## src/rtl/pipe_stage_elastic_pkg.sv

```systemverilog
// pipe_stage_elastic_pkg: shared defaults and state encoding for the elastic pipeline stage.
package pipe_stage_elastic_pkg;
   localparam logic [15:0] NOP_IR_DEF    = 16'hF000;
   localparam logic [7:0]  CTRL_SAFE_DEF = 8'h00;
   typedef enum logic [1:0] {
      ST_EMPTY = 2'd0,
      ST_ONE   = 2'd1,
      ST_TWO   = 2'd2
   } state_e;
endpackage

```

## src/rtl/pipe_stage_elastic_sat_counter.sv

```systemverilog
// sat_counter: saturating up-counter with synchronous clear taking priority over increment.
module sat_counter #(
   parameter int CNT_W = 16
) (
   input  logic             clk_i,
   input  logic             rst_ni,
   input  logic             inc_i,
   input  logic             clr_i,
   output logic [CNT_W-1:0] cnt_o
);
   logic [CNT_W-1:0] cnt_q, cnt_d;
   always_comb cnt_d = clr_i ? '0 : (inc_i && !(&cnt_q)) ? cnt_q + 1'b1 : cnt_q;
   always_ff @(posedge clk_i or negedge rst_ni)
      if (!rst_ni) cnt_q <= '0;
      else         cnt_q <= cnt_d;
   assign cnt_o = cnt_q;
endmodule

```

## src/rtl/pipe_stage_elastic.sv

```systemverilog
// pipe_stage_elastic: one-cycle elastic pipeline register with 2-entry skid, flush-to-NOP
// and a saturating stall counter.
module pipe_stage_elastic
   import pipe_stage_elastic_pkg::*;
#(
   parameter int                IR_W      = 16,
   parameter int                CTRL_W    = 8,
   parameter int                DATA_W    = 64,
   parameter logic [IR_W-1:0]   NOP_IR    = NOP_IR_DEF,
   parameter logic [CTRL_W-1:0] CTRL_SAFE = CTRL_SAFE_DEF,
   parameter int                CNT_W     = 16
) (
   input  logic              clk_i,
   input  logic              rst_ni,
   input  logic              flush_i,
   input  logic              in_valid_i,
   output logic              in_ready_o,
   input  logic [IR_W-1:0]   in_ir_i,
   input  logic [CTRL_W-1:0] in_ctrl_i,
   input  logic [DATA_W-1:0] in_data_i,
   output logic              out_valid_o,
   input  logic              out_ready_i,
   output logic [IR_W-1:0]   out_ir_o,
   output logic [CTRL_W-1:0] out_ctrl_o,
   output logic [DATA_W-1:0] out_data_o,
   output logic [CNT_W-1:0]  stall_cnt_o,
   input  logic              stall_clr_i
);
   state_e              state_q, state_d;
   logic                in_ready_q;
   logic [IR_W-1:0]     ir_q, ir_d, sk_ir_q, sk_ir_d;
   logic [CTRL_W-1:0]   ctrl_q, ctrl_d, sk_ctrl_q, sk_ctrl_d;
   logic [DATA_W-1:0]   data_q, data_d, sk_data_q, sk_data_d;
   logic                in_fire, out_fire;
   assign in_fire  = in_valid_i && in_ready_q;
   assign out_fire = out_valid_o && out_ready_i;
   always_comb begin
      state_d   = state_q;
      ir_d      = ir_q;
      ctrl_d    = ctrl_q;
      data_d    = data_q;
      sk_ir_d   = sk_ir_q;
      sk_ctrl_d = sk_ctrl_q;
      sk_data_d = sk_data_q;
      case (state_q)
         ST_EMPTY: if (in_fire) begin
            state_d = ST_ONE;
            ir_d    = in_ir_i;
            ctrl_d  = in_ctrl_i;
            data_d  = in_data_i;
         end
         ST_ONE: if (in_fire && out_fire) begin
            ir_d   = in_ir_i;
            ctrl_d = in_ctrl_i;
            data_d = in_data_i;
         end else if (in_fire) begin
            state_d   = ST_TWO;
            sk_ir_d   = in_ir_i;
            sk_ctrl_d = in_ctrl_i;
            sk_data_d = in_data_i;
         end else if (out_fire) state_d = ST_EMPTY;
         ST_TWO: if (out_fire) begin
            state_d = ST_ONE;
            ir_d    = sk_ir_q;
            ctrl_d  = sk_ctrl_q;
            data_d  = sk_data_q;
         end
         default: state_d = ST_EMPTY;
      endcase
      // flush wins over any transfer, including an accept in the same cycle
      if (flush_i) begin
         state_d = ST_EMPTY;
         ir_d    = NOP_IR;
         ctrl_d  = CTRL_SAFE;
         data_d  = '0;
      end
   end
   always_ff @(posedge clk_i or negedge rst_ni)
      if (!rst_ni) begin
         state_q    <= ST_EMPTY;
         in_ready_q <= 1'b1;
         ir_q       <= NOP_IR;
         ctrl_q     <= CTRL_SAFE;
         data_q     <= '0;
         sk_ir_q    <= NOP_IR;
         sk_ctrl_q  <= CTRL_SAFE;
         sk_data_q  <= '0;
      end else begin
         state_q    <= state_d;
         in_ready_q <= state_d != ST_TWO;
         ir_q       <= ir_d;
         ctrl_q     <= ctrl_d;
         data_q     <= data_d;
         sk_ir_q    <= sk_ir_d;
         sk_ctrl_q  <= sk_ctrl_d;
         sk_data_q  <= sk_data_d;
      end
   assign in_ready_o  = in_ready_q;
   assign out_valid_o = state_q != ST_EMPTY;
   assign out_ir_o    = out_valid_o ? ir_q : NOP_IR;
   assign out_ctrl_o  = out_valid_o ? ctrl_q : CTRL_SAFE;
   assign out_data_o  = data_q;
   sat_counter #(.CNT_W(CNT_W)) u_stall_cnt (
      .clk_i (clk_i),
      .rst_ni(rst_ni),
      .inc_i (out_valid_o && !out_ready_i),
      .clr_i (stall_clr_i),
      .cnt_o (stall_cnt_o)
   );
endmodule

```

## config.mk

```make
export PLATFORM = asap7
export DESIGN_NAME = pipe_stage_elastic
export DESIGN_NICKNAME = d
export VERILOG_FILES = /design/src/rtl/pipe_stage_elastic_pkg.sv /design/src/rtl/pipe_stage_elastic_sat_counter.sv /design/src/rtl/pipe_stage_elastic.sv
export SDC_FILE = /design/constraint.sdc
export NUM_CORES = 1
export LEC_CHECK = 0
export BUFFER_PORTS_ARGS = -buffer_cell BUFx4_ASAP7_75t_R
export CORE_UTILIZATION = 62
export CORNER = BC
export CTS_CLUSTER_SIZE = 28
export DETAILED_ROUTE_END_ITERATION = 7
export PLACE_DENSITY = 0.88
export SLEW_MARGIN = 20
export SYNTH_ARGS = -nofsm -noshare
export SYNTH_HDL_FRONTEND = slang
export SYNTH_SLANG_ARGS = --single-unit
```

## constraint.sdc

```tcl
# times in ps, capacitances in fF
create_clock -name clk_i -period 590 [get_ports clk_i]
set_input_delay 88.5 -clock clk_i [delete_from_list [all_inputs] [get_ports clk_i]]
set_output_delay 88.5 -clock clk_i [all_outputs]
set_load 3 [all_outputs]
```

==> results of run 1 <==
Yosys cell counts (2+ instances only):
cell | instances | area (um^2)
AO21x1 | 175 | 15.3
AND2x2 | 9 | 0.787
NOR3x1 | 2 | 0.321
OAI21x1 | 92 | 10.7
BUFx3 | 2 | 0.175
AND3x1 | 4 | 0.350
OR5x1 | 2 | 0.233
AOI21x1 | 2 | 0.233
DFFASRHQNx1 | 195 | 73.9
BUFx2 | 74 | 5.39
OA21x2 | 7 | 0.714
OA211x2 | 9 | 1.05
OR4x1 | 7 | 0.714
NOR2x1 | 111 | 9.71
XNOR2x2 | 6 | 0.962
OR2x2 | 88 | 7.70
BUFx6f | 3 | 0.437
INVx1 | 86 | 3.76
OR3x1 | 94 | 8.22
NAND2x1 | 98 | 8.57
worst max-delay path: stages:
cell and delay, ps:
BUFx4 57, AO21x2 71, NOR2x2 107, BUFx3 64, OAI21x1 18
sequential cells by signal, summed over array words and instances (netlist names):
name	flops
sk_data_q	64
out_data_o	64
sk_ctrl_q	8
sk_ir_q	16
ir_q	16
state_q	2
u_stall_cnt.cnt_o	16
in_ready_o	1
ctrl_q	8
worst paths after layout:
path | end | slack (ps) | cells after the start
max | ir_q[1] | 198 | 5
min | sk_data_q[0] | 25 | 1
max reg2reg | ir_q[1] | 218 | 6
min reg2reg | u_stall_cnt.cnt_o[15] | 42 | 1
max in group asynchronous | out_data_o[12] | 393 | 4
min in group clk_i | u_stall_cnt.cnt_o[15] | 38 | 2
metal layers:
| metal | global-route usage (%) | share of wire, % | up-vias |
|---|---|---|---|
| M1 | - | - | 3985 |
| M2 | 27.6 | 33 | 5789 |
| M3 | 24.5 | 51 | 786 |
| M4 | 2.86 | 12 | 126 |
| M5 | 3.25 | 3.7 | 0 |
| M6 | 0 | 0 | 0 |
| M7 | 0 | 0 | - |
final cells by class:
type / count / area, um^2
Clock buffer: 20 / 3.95
Inverter: 87 / 3.82
Fill cell: 1164 / 53.5
Clock inverter: 12 / 2.11
Tie cell: 195 / 8.53
Timing Repair Buffer: 212 / 22.8
Sequential cell: 195 / 73.9
Multi-Input combinational cell: 712 / 66.5
Tap cell: 114 / 3.32
stage by stage:
step / worst slack (ps) / cells / hold WS, ps
floorplan: 359 / 1269 / 39.0
global placement: 146 / 1510 / 40.7
detailed placement: 144 / 1510 / 41.5
CTS: 204 / 1542 / 35.0
global route: 189 / 1547 / 22.5
finish: 198 / 1547 / 25.1
power by group through the flow:
stage / Sequential [uW] / Clock, uW / Combinational [uW]
detailed placement: 594 / 0 / 346
global placement: 591 / 0 / 341
floorplan: 585 / 0 / 256
global route: 589 / 423 / 368
CTS: 585 / 409 / 348
finish: 585 / 407 / 353
cell families after synthesis:
family / after synthesis
and+or+nand+nor: 419
AOI/OAI and AO/OA: 287
DFF: 195
buffers and inverters: 167
xor gates and xnor gates: 6
other: 1
==> metrics.txt, run 1 <==
main flop type after synthesis DFFASRHQNx1; largest net degree at the start of global routing 124; grt total ovfl 0; sequential area share after synthesis between 40 and 50%; CTS Hold Bufs 0; final cycle utilization of the critical path 66.4%; CTS clock-pin slew for the worst setup and hold paths between 15 and 20 ps; Hold WC Path Type in2async; Clock Skews between 4 and 5 ps; Peak VDD IR 2.75 mV; routed length on M3 around 1.5 mm; crit path kind in2reg; fraction of registers with async set/reset between 90% and 100%; FF-to-FF Start in_ready_o; Max Buffers Root-to-Sink 2; Detail Route Antenna Nets 0; startpoint types input pin; CTS tree built; Worst EP arrival roughly 430 ps; cell area after synthesis approximately 150 um^2; measured slew at the worst slew-check pin between 200 and 250 ps; Design Area, Final roughly 180 um^2; drt wl/cell around 1.9 um; Starting Density a little over three fifths; Area growth syn-to-layout 23.1%; Post-CTS Resized 0; Seq cells post-synth about 200; H-tree levels 4; Worst EP required approximately 630 ps; Iter 0 DRT Violations around 230; endpoints failing hold 0; Max Cap Viol 0; Seq pwr share between 40% and 50%; clock sink total slightly below 200; CTS Root Cell BUFx4; post-CTS setup buffers 0; Comb pwr share a little over a quarter; Ys Warns 1; routed length on M4 roughly 370 um; max-slew violation count 0; CTS buffer count 17; CP Capture Type flip-flop; IO Count 200; share of cells above drive strength 1 between 20% and 30%; # setup viols final 0; sw frac roughly 33%; Pre-antenna DRT Iters 5; total track usage between 10% and 20%; power per cell area between 7000 and 8000 mW/mm^2; via count 10,686; P_int between 900 and 1000 uW; placed cell area 177 um^2; dpl hpwl 1.98 mm; WL M2 about 990 um; CP startpoint flush_i; routability cong. 0.539; die area roughly 310 um^2; CP Max Fanout 87; Pwr Total ~1300 uW; Fmax ~2.6 GHz; Clock Latency Late Sink 64 ps; die width about 18 um; Total Wirelength roughly 3 mm; outcome finished, final reports clean; most frequent cells in the layout BUFx4 (200), DFFASRHQNx1 (195), TIEHIx1 (195); global-route wire length before repair 4.80 mm; num rows between 50 and 60; Compound-Gate Fraction of Synth Area about a fifth; Chip Height about 18 um; most common cell after layout, fill and taps aside BUFx4; TNS Setup 0 ps; diodes inserted 0; clock share of power between 30% and 40%; core area around 240 um^2; vias per std cell 6.91; largest family of logic cells by synthesized area simple AND/OR/NAND/NOR gates; Max-slew headroom ~30%; PortBufs roughly 200; cells after synthesis roughly 1,100; Lkg Pwr between 0.09 and 0.1 uW; post-synthesis simple-gate area fraction between 20% and 30%; Net Sw Power between 400 and 500 uW; Mean Syn Cell Area around 0.14 um^2; post-synthesis xor/xnor area fraction less than 1%; min cycle time layout 392 ps; Util after Layout around 78%; Post-route DRC 0; Distinct cells, synth 29; unrepaired setup endpoints after global routing false; vias in the first global route between 9,000 and 10,000; layout net count roughly 1,500; Adder-Cell Fraction of Synth Area 0%
(Power assumes the default switching activity.)
==> run 2, diff against run 1 <==
- CORE_UTILIZATION: 62 -> 57
- PLACE_DENSITY: 0.88 -> 0.82
- clock period: 590 -> 410 ps (I/O delays scaled with it)
==> run 2 against run 1 <==
Wire length is 0.87% lower; total power is 43% higher; combinational power is 42% higher; critical path type is now reg2out; sequential power is 44% higher; clock skew is 0.38 ps lower; first-iteration DRC count is 32% higher; setup slack worse by 110 ps; flip-flop and latch count stayed put; count of clock-buffer cells in the layout stayed put; critical path depth is 1 lower; cell count is 0.39% higher.
==> metrics.txt, run 2 (same netlist as run 1, synthesis figures left out) <==
post-CTS setup buffers 0 (unchanged); Peak VDD IR 4.21 mV (was 2.75 mV); outcome finished, final reports clean (unchanged); endpoints failing hold 0 (unchanged); CTS tree built (unchanged); CTS buffer count 17 (unchanged); total track usage 11.0% (was 11.8%); Placement Setup Slack 153 ps (was 144 ps); vias in the first global route 9,781 (was 9,920); Iter 0 DRT Violations 306 (was 232); Max-slew headroom 60.2% (was 29.7%); unrepaired setup endpoints after global routing false (unchanged); CTS clock-pin slew for the worst setup and hold paths 16 ps (was 17 ps); FF-to-FF Start state_q[1] (was in_ready_o); TNS Setup 0 ps (unchanged); Clock Skews 4.36 ps (was 4.74 ps); drt wl/cell 1.91 um (was 1.94 um); H-tree levels 4 (unchanged); crit path to out_ir_o[12] (was ir_q[1]); CTS Hold Bufs 0 (unchanged); Worst R2R Path Depth 6 (unchanged); Area growth syn-to-layout 22.9% (was 23.1%); Hold WC Path Type in2async (unchanged); Post-route DRC 0 (unchanged); Starting Density 58.2% (was 63.0%); CP Max Fanout 22 (was 87); startpoint types flip-flop (was input pin); Detail Route Antenna Nets 0 (unchanged); max-slew violation count 0 (unchanged); setup ws final 85.7 ps (was 198 ps); die width 18.2 um (was 17.6 um); CTS Root Cell BUFx4 (unchanged); via count 10,424 (was 10,686); CP Capture Type output port (was flip-flop); num rows 59 (was 57); vias per std cell 6.71 (was 6.91); CP startpoint state_q[0] (was flush_i); layout net count 1,516 (was 1,514); dpl hpwl 2.02 mm (was 1.98 mm); measured slew at the worst slew-check pin 127 ps (was 225 ps); share of cells above drive strength 1 25.9% (was 25.8%); global-route wire length before repair 4.80 mm (about the same); die area 333 um^2 (was 309 um^2); Worst EP arrival 263 ps (was 435 ps); reg2reg end out_data_o[23] (was ir_q[1]); Worst EP required 349 ps (was 632 ps); core area 258 um^2 (was 239 um^2); most common cell after layout, fill and taps aside BUFx4 (unchanged); PortBufs 199 (unchanged); Max Buffers Root-to-Sink 2 (unchanged); Lkg Pwr 0.0920 uW (was 0.0924 uW); final cycle utilization of the critical path approximately four fifths; Total Wirelength 2.97 mm (was 3.00 mm); Post-CTS Resized 0 (unchanged); min cycle time layout 324 ps; clock sink total 195 (unchanged); r2r setup slk 156 ps (was 218 ps); Clock Latency Late Sink 65 ps (was 64 ps); Fmax a little over 3 GHz; most frequent cells in the layout BUFx4 (200), DFFASRHQNx1 (195), TIEHIx1 (195) (unchanged); diodes inserted 0 (unchanged); Chip Height 18.2 um (was 17.6 um); power per cell area 10,400 mW/mm^2 (was 7270 mW/mm^2); crit path kind reg2out (was in2reg); # setup viols final 0 (unchanged); Max Cap Viol 0 (unchanged); largest net degree at the start of global routing 95 (was 124); routability cong. 0.535 (was 0.539); grt total ovfl 0 (unchanged); Pre-antenna DRT Iters 4 (was 5); IO Count 200 (unchanged)
[run 2: cell types whose count changed in the layout (fill, tap and decap cells not counted)]
cell,before,now
BUFx12,1,0
INVx3,1,0
CKINVDCx6p67,2,4
CKINVDCx5p33,1,0
BUFx2,0,1
BUFx3,5,3
BUFx16f,5,1
CKINVDCx8,1,0
INVx5,6,7
BUFx6f,3,11
[run 2: area by class of cell]
| type | count | area [um^2] |
|---|---|---|
| timing repair buffer | 214 | 22.5 |
| tap | 118 | 3.44 |
| clock inverter | 12 | 2.20 |
| sequential | 195 | 73.9 |
| fill | 1378 | 73.3 |
| multi-input combinational | 712 | 66.5 |
| inverter | 87 | 3.82 |
| tie | 195 | 8.53 |
| clock buffer | 20 | 3.79 |
[run 2: how the worst min path moves through the flow]
| stage | endpoint | slack [ps] | cells after the start |
|---|---|---|---|
| final | sk_data_q[2] | 5 | 1 |
| after floorplan | in_ready_o | 36 | 0 |
| after detailed placement | u_stall_cnt.cnt_o[15] | 43 | 1 |
| after CTS | u_stall_cnt.cnt_o[15] | 7 | 2 |
| after global routing | sk_data_q[2] | 2 | 1 |
| after global placement | u_stall_cnt.cnt_o[15] | 41 | 1 |
[run 2: metal layers]
metal	vias to the layer above	track usage [%]	wire length, um	part of all wire [%]
M2	5626	26.1	1010	34
M4	114	3.38	379	13
M1	3989	-	-	-
M5	0	2.40	88	3.0
M6	0	0	0	0
M7	-	0	0	0
M3	695	22.5	1500	50
[run 2: metrics by stage]
step | total power, uW | area, um^2 | util (%) | hold WS [ps] | cells
floorplan | 1210 | 159 | - | 35.7 | 1269
global placement | 1340 | 178 | 69.1 | 41.1 | 1520
detailed placement | 1350 | 178 | 69.1 | 42.7 | 1520
CTS | 1920 | 184 | 71.5 | 7.22 | 1552
global route | 1970 | 185 | 71.6 | 1.80 | 1553
finish | 1920 | 185 | 71.6 | 5.33 | 1553
[run 2: power by group]
part | total, uW | internal (uW) | leakage, uW | switching [uW]
combinational | 501 | 253 | 0.0655 | 247
clock | 577 | 281 | 0.00465 | 296
sequential | 840 | 745 | 0.0218 | 94.6
total | 1920 | 1280 | 0.0920 | 637
[run 2: worst max-delay path: stages, from the launching register on]
cell,delay [ps]
DFFASRHQNx1,59
AND2x2,55
INVx1,38
NAND2x1,19
BUFx4,23
==> run 3, diff against run 2 <==
- clock period: 410 -> 310 ps (I/O delays scaled with it)
==> run 3 against run 2 <==
The flow now finishes with violations (hold timing); largest cell class unchanged; clock skew about the same; register-to-register slack worse by 110 ps; first-iteration DRC count down 19%.
==> metrics.txt, run 3 (same netlist as run 1, synthesis figures left out) <==
outcome finished with violations (was finished, final reports clean); failing checks hold timing; crit path kind reg2out (unchanged); num rows 59 (unchanged); via count 11,101 (was 10,424); sw frac 32.9% (was 33.2%); final cycle utilization of the critical path slightly above 90%; Worst EP arrival 235 ps (was 263 ps); GR peak layer M2 (unchanged); Net Sw Power 836 uW (was 637 uW); Design Area, Final 190 um^2 (was 185 um^2); CP Capture Type output port (unchanged); Total Wirelength 3.15 mm (was 2.97 mm); drt wl/cell 1.93 um (was 1.91 um); TNS Setup 0 ps (unchanged); placed cell area 180 um^2 (was 178 um^2); Comb pwr share 27.1% (was 26.1%); max-slew violation count 0 (unchanged); clock share of power 29.1% (was 30.1%); Pre-antenna DRT Iters 4 (unchanged); startpoint types flip-flop (unchanged); Max Buffers Root-to-Sink 2 (unchanged); core area 258 um^2 (unchanged); Detail Route Antenna Nets 0 (unchanged); vias per std cell 6.81 (was 6.71); Lkg Pwr 0.0955 uW (was 0.0920 uW); share of cells above drive strength 1 29.7% (was 25.9%); Clock Latency Late Sink 65 ps (about the same); Area growth syn-to-layout 26.4% (was 22.9%); grt total ovfl 0 (unchanged); Max-slew headroom 35.3% (was 60.2%); Peak VDD IR 4.99 mV (was 4.21 mV); Post-route DRC 0 (unchanged); Clock Skews 4.35 ps (was 4.36 ps); layout net count 1,594 (was 1,516); PortBufs 199 (unchanged); routability cong. 0.553 (was 0.535); M4 Use GR 3.43% (was 3.38%); CTS clock-pin slew for the worst setup and hold paths 16 ps (about the same); dpl hpwl 2.18 mm (was 2.02 mm); Starting Density 58.2% (unchanged); P_int 1700 uW (was 1280 uW); CTS tree built (unchanged); grt M2 use 27.6% (was 26.1%); die width 18.2 um (unchanged); vias in the first global route 10,257 (was 9,781); Layout Cells excl Fill 1,631 (was 1,553); Post-CTS Resized 0 (unchanged); IO Count 200 (unchanged); Critical-path top delay cell DFFASRHQNx1 (unchanged); measured slew at the worst slew-check pin 207 ps (was 127 ps); Max Cap Viol 0 (unchanged); largest net degree at the start of global routing 89 (was 95); CP Max Fanout 18 (was 22); endpoints failing hold 4 (was 0); total track usage 11.7% (was 11.0%); CTS Root Cell BUFx4 (unchanged); most common cell after layout, fill and taps aside BUFx4 (unchanged); # setup viols final 0 (unchanged); Crit path max-delay family flip-flops (was simple AND/OR/NAND/NOR gates); most frequent cells in the layout BUFx4 (200), DFFASRHQNx1 (195), TIEHIx1 (195) (unchanged); Worst EP required 264 ps (was 349 ps); die area 333 um^2 (unchanged); Chip Height 18.2 um (unchanged); CP max stage delay 60 ps (was 59 ps); unrepaired setup endpoints after global routing false (unchanged); Iter 0 DRT Violations 247 (was 306); power per cell area 13,400 mW/mm^2 (was 10,400 mW/mm^2); Bufs and invs on worst path 2 (unchanged); M3 usage 23.7% (was 22.5%); CTS buffer count 17 (unchanged); Hold Slack -6.36 ps (was 5.33 ps); diodes inserted 0 (unchanged); Seq pwr share 43.8% (about the same); global-route wire length before repair 5.05 mm (was 4.80 mm); Fmax around 3.6 GHz; critical-path cell list AND2x2, BUFx3, NOR2x1, BUFx4 (was AND2x2, INVx1, NAND2x1, BUFx4); H-tree levels 4 (unchanged); Hold WC Path Type in2async (unchanged); clock sink total 195 (unchanged); placed cells 1,535 (was 1,520); min cycle time layout 281 ps
-- run 3: cell types whose count changed in the layout (fill, tap and decap cells not counted), sizes merged --
cell	previous run	this run
BUF	234	312
INV	95	96
CKINVDC	4	3
-- run 3: repair_timing --
action,in CTS,in global routing
endpoints found under the hold margin,35,31
setup buffers,0,0
hold buffers,33,31
-- run 3: metrics by stage --
step / util [%] / total power (uW) / setup WS, ps
floorplan: - / 1600 / 98.6
global placement: 69.6 / 1780 / 48.5
detailed placement: 69.6 / 1790 / 46.3
CTS: 72.7 / 2530 / 29.4
global route: 73.6 / 2610 / 20.3
finish: 73.6 / 2540 / 28.7
-- run 3: worst paths after layout --
kind	startpoint	endpoint	slack [ps]	depth (start not counted)
worst min-delay path	rst_ni	sk_data_q[2]	-6	1
max in group asynchronous	rst_ni	out_data_o[7]	191	2
worst max-delay path	state_q[0]	out_ir_o[8]	29	4
worst min register to register	u_stall_cnt.cnt_o[15]	u_stall_cnt.cnt_o[15]	41	1
min in group clk_i	in_ir_i[7]	sk_ir_q[7]	3	2
worst max register to register	in_ready_o	out_data_o[29]	45	6
-- run 3: routing by layer --
metal | wire length (um) | vias up
M6 | 0 | 0
M5 | 103 | 0
M7 | 0 | -
M2 | 1100 | 6061
M4 | 380 | 125
M1 | - | 4145
M3 | 1570 | 770
-- run 3: worst register-to-register path: cells and delay by family, from the launching register on --
kind / cells / stage delay (ps)
DFF: 1 / 49
buffers and inverters: 2 / 53
AOI/OAI and AO/OA: 2 / 66
and+or+nand+nor: 2 / 81
-- run 3: area by class of cell --
| type | count | area (um^2) |
|---|---|---|
| clock buffers | 20 | 3.79 |
| clock inverters | 12 | 1.79 |
| multi-input cells | 712 | 66.5 |
| fillers | 1292 | 68.1 |
| well taps | 118 | 3.44 |
| repair buffers | 292 | 28.1 |
| inverters | 87 | 3.82 |
| tie cells | 195 | 8.53 |
| flip-flops and latches | 195 | 73.9 |
-- run 3: power groups by stage --
stage	clock network, uW	registers [uW]	logic (uW)
floorplan	0	1110	487
global placement	0	1120	657
CTS	744	1110	677
global route	770	1120	719
detailed placement	0	1130	665
finish	739	1110	687
